--- src/rtl/fsm_period_monitor.sv ---
// Measures the cycle distance between successive terminal pulses of the sequence FSM,
// buffers the periods in a first-word-fall-through FIFO and flags illegal state codes.
//
// state      | meaning
// ST_IDLE    | counter held at 0, waiting for the first pulse to arm measurement
// ST_MEASURE | counting cycles since the last pulse; each further pulse pushes a period
module fsm_period_monitor #(
   parameter int CNT_W = 8,
   parameter int DEPTH = 4,
   parameter int LVL_W = 3
) (
   input  logic             clk,
   input  logic             rst,
   input  logic             y_in,
   input  logic [3:0]       ps_in,
   input  logic             clr,
   output logic [CNT_W-1:0] per_data,
   output logic             per_valid,
   input  logic             per_ready,
   output logic [LVL_W-1:0] level,
   output logic             overflow,
   output logic             sat,
   output logic             err_state
);

   localparam int PTR_W = (DEPTH > 1) ? $clog2(DEPTH) : 1;
   localparam logic [CNT_W-1:0] CNT_MAX  = '1;
   localparam logic [LVL_W-1:0] LVL_FULL = LVL_W'(DEPTH);

   typedef enum logic {
      ST_IDLE,
      ST_MEASURE
   } state_t;

   state_t             state_q, state_d;
   logic [CNT_W-1:0]   cnt_q, cnt_d;
   logic [PTR_W-1:0]   wr_ptr_q, wr_ptr_d;
   logic [PTR_W-1:0]   rd_ptr_q, rd_ptr_d;
   logic [LVL_W-1:0]   level_q, level_d;
   logic               ovf_q, ovf_d;
   logic               sat_q, sat_d;
   logic               err_q, err_d;
   logic [CNT_W-1:0]   mem_q [DEPTH];

   logic               push;
   logic               pop;
   logic               full;
   logic               push_ok;

   // clr masks both FIFO ports so that it wins over any same-cycle traffic
   assign push    = (state_q == ST_MEASURE) && y_in && !clr;
   assign pop     = per_valid && per_ready && !clr;
   assign full    = (level_q == LVL_FULL);
   assign push_ok = push && (!full || pop);

   assign per_valid = (level_q != '0);
   assign per_data  = mem_q[rd_ptr_q];
   assign level     = level_q;
   assign overflow  = ovf_q;
   assign sat       = sat_q;
   assign err_state = err_q;

   always_comb begin
      state_d  = state_q;
      cnt_d    = cnt_q;
      wr_ptr_d = wr_ptr_q;
      rd_ptr_d = rd_ptr_q;
      level_d  = level_q;
      ovf_d    = ovf_q;
      sat_d    = sat_q;
      err_d    = err_q;

      if (clr) begin
         state_d  = ST_IDLE;
         cnt_d    = '0;
         wr_ptr_d = '0;
         rd_ptr_d = '0;
         level_d  = '0;
         ovf_d    = 1'b0;
         sat_d    = 1'b0;
         err_d    = 1'b0;
      end else begin
         case (state_q)
            ST_IDLE: begin
               cnt_d = '0;
               if (y_in) begin
                  state_d = ST_MEASURE;
                  cnt_d   = CNT_W'(1);
               end
            end
            ST_MEASURE: begin
               if (y_in) begin
                  cnt_d = CNT_W'(1);
               end else if (cnt_q != CNT_MAX) begin
                  cnt_d = cnt_q + CNT_W'(1);
               end
            end
            default: begin
               state_d = ST_IDLE;
               cnt_d   = '0;
            end
         endcase

         if (push_ok) begin
            wr_ptr_d = wr_ptr_q + PTR_W'(1);
         end
         if (pop) begin
            rd_ptr_d = rd_ptr_q + PTR_W'(1);
         end
         case ({push_ok, pop})
            2'b10:   level_d = level_q + LVL_W'(1);
            2'b01:   level_d = level_q - LVL_W'(1);
            default: level_d = level_q;
         endcase

         if (push && full && !pop) begin
            ovf_d = 1'b1;
         end
         if (push && (cnt_q == CNT_MAX)) begin
            sat_d = 1'b1;
         end
         if (ps_in > 4'd9) begin
            err_d = 1'b1;
         end
      end
   end

   always_ff @(posedge clk or negedge rst) begin
      if (!rst) begin
         state_q  <= ST_IDLE;
         cnt_q    <= '0;
         wr_ptr_q <= '0;
         rd_ptr_q <= '0;
         level_q  <= '0;
         ovf_q    <= 1'b0;
         sat_q    <= 1'b0;
         err_q    <= 1'b0;
      end else begin
         state_q  <= state_d;
         cnt_q    <= cnt_d;
         wr_ptr_q <= wr_ptr_d;
         rd_ptr_q <= rd_ptr_d;
         level_q  <= level_d;
         ovf_q    <= ovf_d;
         sat_q    <= sat_d;
         err_q    <= err_d;
      end
   end

   // Storage is reset so that per_data reads 0 straight out of reset
   always_ff @(posedge clk or negedge rst) begin
      if (!rst) begin
         for (int i = 0; i < DEPTH; i++) begin
            mem_q[i] <= '0;
         end
      end else if (push_ok) begin
         mem_q[wr_ptr_q] <= cnt_q;
      end
   end

endmodule

--- config.mk ---
export PLATFORM = asap7
export DESIGN_NAME = fsm_period_monitor
export DESIGN_NICKNAME = d
export VERILOG_FILES = /design/src/rtl/fsm_period_monitor.sv
export SDC_FILE = /design/constraint.sdc
export NUM_CORES = 1
export LEC_CHECK = 0
export BUFFER_PORTS_ARGS = -buffer_cell BUFx2_ASAP7_75t_R
export CAP_MARGIN = 40
export CORE_MARGIN = 2
export CORE_UTILIZATION = 55
export CORNER = TC
export CTS_CLUSTER_DIAMETER = 20
export CTS_CLUSTER_SIZE = 10
export DETAILED_ROUTE_END_ITERATION = 16
export GPL_TIMING_DRIVEN = 0
export PLACE_DENSITY = 0.73
export REMOVE_ABC_BUFFERS = 1
export SETUP_SLACK_MARGIN = 10.0
export SYNTH_ARGS = -nofsm -noshare
export SYNTH_HDL_FRONTEND = slang
export SYNTH_SLANG_ARGS = --single-unit
--- constraint.sdc ---
# times in ps, capacitances in fF
create_clock -name clk -period 679 [get_ports clk]
set_input_delay 33.95 -clock clk [delete_from_list [all_inputs] [get_ports clk]]
set_output_delay 33.95 -clock clk [all_outputs]
set_load 1 [all_outputs]
== Yosys cells after proc, flatten, opt, wreduce, memory -nomap -nowiden ==
Cells that the tools add are included.
W data, S select, Z words.
Cells by class
  add/sub/neg operators: 5
  $lt $le $gt $ge: 4
  equality and inequality tests: 6
  multiplexer cells: 26
  bitwise operators: 3
  reductions and logical operators: 20
Operators with widths (count)
  $mux W8: 6
  $bwmux W32: 1
  $bmux W8 S2: 1
  $demux W8 S2: 1
  $pmux W8 S2: 1
  $mux W1: 10
  $reduce_bool A2 Y1: 5
  $logic_and A1 B1 Y1: 9
  $add A8 B1 Y8 const B: 1
  $eq A8 B8 Y1 const B: 1
  $mux W2: 4
  $ne A8 B8 Y1 const B: 1
  $ge A3 B3 Y1 const B: 2
  $not A2 Y3: 2
  $pmux W3 S2: 1
  $reduce_bool A3 Y1: 2
  $add A2 B1 Y2 const B: 2
  $gt A4 B4 Y1 const B: 1
  $ne A4 B3 Y1 const B: 1
  $add A3 B1 Y3 const B: 1
  $eq A3 B3 Y1 const B: 1
  $logic_not A1 Y1: 3
  $lt A3 B1 Y1 const B: 1
  $mux W3: 1
  5 further kinds: 5
Storage, ports and cells
  register bits: 51
  bits of input ports: 9
  output and inout port bits: 15
  logic and storage cells: 76

== Longest topological paths before layout ==
Gate-level depths: netlist (run 1).
  depth after elaboration: 8
  gate-level depth with buffers: 8
  depth with buffers taken out: 5

== Worst setup path before layout (run 1) ==
OpenSTA, ideal clock, no wires.
  path type: reg2reg
  start: reg cnt_q[3]
  end: reg cnt_q[3]
  library setup time: 18.5 ps
  data arrival time: 239.2 ps
  data required time: 660.5 ps
  setup slack: 421.3 ps
  stages on the path, launching flop included: 7
  path buffers: 1
  clock period less this slack: 257.7 ps
  path through: DFFASRHQNx1 OR5x1 BUFx6f NOR2x2 OR4x2 XOR2x1 AND2x4
On the way
  cells in the longest elaborated chain, start to end: 5
  elaborated cells on any way between the ends: 7
  classes of those cells: 1 x add/sub; 2 x eq/ne; 4 x mux
RTL lines
  start, declared: line 36  | logic [CNT_W-1:0] cnt_q, cnt_d;
  start signal, assigned: line 140  | cnt_q <= cnt_d;
  $add A8 B1 Y8: line 95  | cnt_d = cnt_q + CNT_W'(1);
  $mux W8: line 94  | end else if (cnt_q != CNT_MAX) begin
  $mux W8: line 92  | if (y_in) begin
  $pmux W8 S2: line 83  | case (state_q)
  $mux W8: line 73  | if (clr) begin
Parallel ways exist; a longest one is shown, timed or not. The select of a mux whose other input is x is not followed.
A chain may end at the register's enable or synchronous reset.

== Final worst setup path (run 1) ==
  start: reg rd_ptr_q[1]
  end: out per_data[1]
On the way
  cells in the longest elaborated chain, start to end: 4
RTL lines
  start, declared: line 38  | logic [PTR_W-1:0] rd_ptr_q, rd_ptr_d;
  start signal, assigned: line 142  | rd_ptr_q <= rd_ptr_d;
  $not A2 Y3 (implied by the code): line 57  | assign per_data = mem_q[rd_ptr_q];
  $bmux W8 S2: line 57
  $mux W8 (implied by the code) (2 in a row): line 57
  end, declared: line 17  | output logic [CNT_W-1:0] per_data,
Every way passes these cells. The select of a mux whose other input is x is not followed.

==> results of run 1 <==
where the power goes:
group / leakage [nW] / internal, mW / switching [mW]
registers: 8.50 / 0.0774 / 0.00726
clock network: 0.486 / 0.00966 / 0.0268
logic: 25.3 / 0.0185 / 0.0172
total: 34.3 / 0.106 / 0.0513
path summary, 6_finish.rpt:
| check | to | start | slack (ps) | cells after the start |
|---|---|---|---|---|
| setup / recovery | per_data[1] | rd_ptr_q[1] | 334 | 4 |
| hold / removal | err_state | ps_in[3] | 6 | 3 |
| setup reg to reg | cnt_q[3] | cnt_q[0] | 374 | 5 |
| hold reg to reg | mem_q[16] | mem_q[16] | 57 | 1 |
| max in group asynchronous | overflow | rst | 616 | 1 |
| min in group asynchronous | mem_q[26] | rst | 12 | 1 |
flip-flops by register name, summed over array words and instances (netlist names):
signal / cells
mem_q: 32
level: 3
err_state: 1
rd_ptr_q: 2
sat: 1
overflow: 1
cnt_q: 8
state_q: 1
wr_ptr_q: 2
cells by family after synthesis:
logic type	synth area share
AND/OR/NAND/NOR	0.213
AO/OA/AOI/OAI	0.219
buffers and inverters	0.0926
flip-flops	0.467
XOR/XNOR	0.00810
other	0.00106
stage by stage:
stage | power (mW) | hold slack, ps | setup WS (ps) | util
6_report | 0.157 | 6.38 | 334 | 0.634
5_1_grt | 0.163 | 3.23 | 322 | 0.634
4_1_cts | 0.158 | 5.18 | 333 | 0.634
3_5_place_dp | 0.123 | 60.3 | 377 | 0.626
3_3_place_gp | 0.123 | 59.6 | 354 | 0.621
2_1_floorplan | 0.112 | 12.8 | 396 | -
area by class of cell:
type	count	area (sq um)	share of cell area
Multi-Input combinational cell	182	18.2	0.400
Clock inverter	1	0.0729	0.00160
Inverter	31	1.44	0.0317
Tap cell	62	1.81	0.0397
Sequential cell	51	19.3	0.424
Timing Repair Buffer	25	2.03	0.0445
Clock buffer	6	0.437	0.00960
Tie cell	51	2.23	0.0490
placed cells by master (no fill, tap or decap), types with 2 or more instances in the layout:
master,netlist,final
OR4x2,3,3
AND3x1,8,8
BUFx2,12,29
OA21x2,24,24
AO21x1,19,19
TIEHIx1,1,51
INVx1,28,28
DFFASRHQNx1,51,51
OR3x1,8,8
AOI21x1,17,17
NOR2x1,12,12
OAI21x1,4,4
NAND2x1,32,32
AO32x1,4,4
INVx3,1,2
OA211x2,14,14
AND2x2,24,24
NOR2x2,2,2
metal layers:
metal / vias to the layer above / global-route usage
M7: - / 0
M6: 0 / 0
M5: 0 / 0.0115
M4: 17 / 0.0178
M3: 99 / 0.108
M2: 1476 / 0.116
M1: 1010 / -
repair_timing:
item | 4_1_cts | 5_1_grt
setup endpoints to repair | 0 | 0
hold buffers | 1 | 0
hold endpoints to repair | 3 | 0
worst reg2reg max path, delay by kind of cell, from the launching register on:
family / cells / stage delay [ps]
simple gates: 4 / 174
xor+xnor: 1 / 15
flops: 1 / 101
==> impl_metrics.py, run 1 <==
metrics = {
    "run_status": {
        "status": "finished, final reports clean",
    },
    "critical_path": {
        "start_kind": "flop",
        "criticalPathCategory": "reg2out",
        "crit_fanout": 10,
        "critical_path_required_ps": 645,
        "crit_path_top_delay_cell": "DFFASRHQNx1",
        "slowest_delay_ps": 105,
        "path_cells": "INVx1 > OA211x2 > AO21x1 > BUFx2",
        "crit_path_end_kind": "primary output",
        "cp_num_buf_inv": 2,
        "path_delay_family": "flip-flops",
        "crit_arrival_ps": 311,
    },
    "grt": {
        "grt_pass1_wl_um": 1150,
        "grt_pass1_vias": 2429,
        "grt_max_degree": 52,
        "grt_usage": 0.0523,
        "grt-ovfl-total": 0,
    },
    "logic_synthesis": {
        "synth_top_cells_by_count": "DFFASRHQNx1, NAND2x1, INVx1, AND2x2, OA21x2",
        "synth_top_area_frac": 0.467,
        "yosysWarnings": 1,
        "yosysMostFrequentCell": "DFFASRHQNx1",
        "post_synth.cell_area_avg_sq_um": 0.143,
        "ys.flop_type": "DFFASRHQNx1",
        "syn-cell-area_sq_um": 41.4,
        "synth_cell_types": 34,
        "ys_ff_latch": 51,
        "yosys.area.top_type": "DFFASRHQNx1",
        "synth_seq_area_share": 0.467,
        "postSynthCellCount": 289,
        "synth.area.top_cells": "DFFASRHQNx1, NAND2x1, OA21x2",
        "async_reset_ff_frac": 1.00,
    },
    "timing": {
        "tightest_slew_ps": 226,
        "min_period_ps": 345,
        "finalSetupViolCount": 0,
        "slew_viol_final": 0,
        "finClkSkew_ps": 5.47,
        "rsz0062_at_grt": "false",
        "setup_tns_ps": 0,
        "max_slew_margin": 0.295,
        "fmax_ghz": 2.90,
        "hold_viol": 0,
        "period_share": 0.508,
    },
    "route": {
        "ant_nets": 0,
        "wl_m3_um": 350,
        "wl_m4_um": 49,
        "routedWlPerCell_um": 1.64,
        "drc_errors": 0,
        "top_layer": "M5",
        "m2_length_um": 257,
        "drt_iter0_markers": 86,
        "drt_pre_antenna_iters": 4,
        "vias": 2602,
        "routed_wirelength_um": 671,
        "via_per_inst": 6.36,
    },
    "floorplan": {
        "ios": 24,
        "initial_core_util": 0.576,
        "die_area_sq_um": 161,
        "fp-row-count": 31,
        "core_sq_um": 71.9,
        "die_h_um": 12.7,
        "die_w_um": 12.7,
    },
    "clock_network": {
        "post-cts-setup-buffer-count": 0,
        "cts_tree": "done",
        "cts_resized": 0,
        "cts-htree-levels": 2,
        "clk_latency_ps": 56,
        "cts_buffers": 5,
        "clock_sinks": 51,
        "cts-root-buf": "BUFx2",
        "path_clk_slew_ps": 43,
        "cts_max_path_buffers": 2,
    },
    "cells_and_area": {
        "num_antenna_cells": 0,
        "layout-drive-gt1-share": 0.311,
        "finalInstanceArea_sq_um": 45.6,
        "fillers": 424,
        "layout-area-overhead-vs-synth_pct": 10.0,
        "finalNetCount": 356,
        "final_cells": 409,
    },
    "flow_run": {
        "cap_violations": 0,
    },
    "pwr": {
        "p_leak_nw": 34.3,
        "vdd_ir_drop_max_mv": 1.10,
        "power.density_mw_per_mm2": 3440,
    },
    "placed_design": {
        "dp_cells": 401,
        "gp_congestion": 0.540,
        "postPlaceCellArea_sq_um": 45.0,
        "portBuffers": 22,
        "dpl.hpwl_um": 484,
    },
    "worst_hold_path": {
        "hold_class": "in2reg",
    },
}
Note: power is estimated with default switching activity, not from simulation.
==> run 2: changes to the inputs <==
Settings changed: CORE_UTILIZATION 55 to 54, PLACE_DENSITY 0.73 to 0.74.
Clock period 679 ps to 310 ps, I/O delays scaled along.
==> run 2 against run 1 <==
  * Non-clock buffer count increased by 11
  * Total power increased by 120%
  * Routed wire length increased by 5.2%
  * Clock power increased by 120%
  * Worst setup slack got worse by 320 ps
  * Sequential power increased by 120%
  * Critical path type is now reg2reg
==> impl_metrics.py, run 2 (synthesis gave the netlist of run 1 again) <==
metrics = {
    "clock_network": {
        "path_clk_slew_ps": 43,
        "cts_resized": 0,
        "clk_latency_ps": 56,
        "cts_max_path_buffers": 2,
        "cts_tree": "done",
        "cts-htree-levels": 2,
        "cts_buffers": 5,
        "clock_sinks": 51,
        "cts-root-buf": "BUFx2",
    },
    "route": {
        "vias": 2641,
        "drt_pre_antenna_iters": 3,
        "ant_nets": 0,
        "drt_iter0_markers": 97,
        "via_per_inst": 6.29,
        "routed_wirelength_um": 706,
        "routedWlPerCell_um": 1.68,
        "drc_errors": 0,
    },
    "placed_design": {
        "post-place-ws_ps": 13.3,
        "postPlaceCellArea_sq_um": 45.0,
        "dpl.hpwl_um": 499,
        "portBuffers": 22,
        "gp_congestion": 0.539,
        "dp_cells": 401,
    },
    "pwr": {
        "vdd_ir_drop_max_mv": 2.39,
        "power.density_mw_per_mm2": 7450,
        "p_leak_nw": 36.0,
    },
    "cells_and_area": {
        "fillers": 414,
        "num_antenna_cells": 0,
        "most-common-layout-cells": "DFFASRHQNx1, TIEHIx1, BUFx2",
        "finalNetCount": 367,
        "layout-drive-gt1-share": 0.332,
        "largest_reg_flops": 32,
        "regMostFlops": "mem_q",
        "layout-area-overhead-vs-synth_pct": 12.3,
        "final_cells": 420,
        "finalInstanceArea_sq_um": 46.5,
    },
    "grt": {
        "grt_pass1_wl_um": 1180,
        "grt-ovfl-total": 0,
        "grt_max_degree": 52,
        "grt_pass1_vias": 2429,
        "grt_usage": 0.0540,
    },
    "floorplan": {
        "fp-row-count": 31,
        "die_area_sq_um": 163,
        "ios": 24,
        "initial_core_util": 0.569,
        "die_w_um": 12.8,
        "die_h_um": 12.8,
        "core_sq_um": 72.8,
    },
    "critical_path": {
        "critical_path_required_ps": 356,
        "r2r_cells": 5,
        "path_cells": "OR5x1 > NOR2x2 > OR4x2 > XOR2x1 > AND2x4",
        "path_delay_family": "simple AND/OR/NAND/NOR gates",
        "slowest_delay_ps": 95,
        "crit_path_top_delay_cell": "DFFASRHQNx1",
        "start_kind": "flop",
        "criticalPathCategory": "reg2reg",
        "rrSetupSlack_ps": 19,
        "crit_fanout": 7,
        "cp_num_cells": 5,
        "crit_path_end_kind": "flop",
        "cp-endpoint": "cnt_q[3]",
        "crit_arrival_ps": 337,
        "startpoint": "cnt_q[3]",
        "r2r_end": "cnt_q[3]",
        "reg2reg_from": "cnt_q[3]",
        "cp_num_buf_inv": 0,
    },
    "timing": {
        "finClkSkew_ps": 5.56,
        "tightest_slew_ps": 238,
        "period_share": 0.938,
        "holdWs_ps": 3.18,
        "layout_setup_ws_ps": 19.2,
        "slew_viol_final": 0,
        "finalSetupViolCount": 0,
        "setup_tns_ps": 0,
        "max_slew_margin": 0.257,
        "min_period_ps": 291,
        "fmax_ghz": 3.44,
        "rsz0062_at_grt": "true",
        "hold_viol": 0,
    },
    "flow_run": {
        "cap_violations": 0,
    },
    "run_status": {
        "status": "finished, final reports clean",
    },
    "worst_hold_path": {
        "hold_class": "in2reg",
    },
}
-- run 2: changes by cell type in the layout (fill, tap and decap cells not counted) --
cell and change:
BUFx10 +1, BUFx3 +6, BUFx2 +5, BUFx6f -1
-- run 2: repair_timing --
item	4_1_cts	5_1_grt
hold buffers	5	1
hold endpoints to repair	6	6
setup endpoints to repair	9	8
setup buffers	2	4
-- run 2: per-layer routing --
layer,track usage,routed length (um),vias to the layer above
M1,-,-,1032
M2,0.117,269,1479
M3,0.115,367,111
M4,0.0191,55,19
M5,0.0101,12,0
M6,0,0,0
M7,0,0,-
-- run 2: per-stage QoR --
stage,total power [mW],util
6_report,0.347,0.639
3_5_place_dp,0.270,0.619
4_1_cts,0.348,0.633
3_3_place_gp,0.268,0.613
2_1_floorplan,0.246,-
5_1_grt,0.361,0.639
-- run 2: area by class of cell --
type                       instances  area [sq um]  area share
inverter                          31          1.44      0.0310
clock buffer                       6         0.437     0.00940
clock inverter                     1        0.0729     0.00157
tap                               62          1.81      0.0389
sequential                        51          19.3       0.416
tie                               51          2.23      0.0480
multi-input combinational        182          18.2       0.392
timing repair buffer              36          2.97      0.0639
-- run 2: worst register-to-register path, delay by kind of cell, from the launching register on --
kind,cells,stage delay [ps]
XOR/XNOR,1,23
flip-flops,1,95
AND/OR/NAND/NOR,4,163
-- run 2: worst min path at each step --
| stage | start | to | slack [ps] | cells past startpoint |
|---|---|---|---|---|
| 3_5_place_dp | y_in | cnt_q[0] | 51 | 2 |
| 6_report | per_ready | level[2] | 3 | 4 |
| 5_1_grt | per_ready | level[2] | 0.4 | 4 |
| 2_1_floorplan | rst | cnt_q[0] | -6 | 0 |
| 3_3_place_gp | y_in | cnt_q[0] | 51 | 2 |
| 4_1_cts | per_ready | level[2] | 1 | 4 |
-- run 2: power breakdown --
| part | internal (mW) | switching (mW) | total (mW) | leakage, nW |
|---|---|---|---|---|
| sequential | 0.169 | 0.0151 | 0.185 | 8.50 |
| combinational | 0.0425 | 0.0391 | 0.0817 | 27.0 |
| clock | 0.0212 | 0.0592 | 0.0804 | 0.486 |
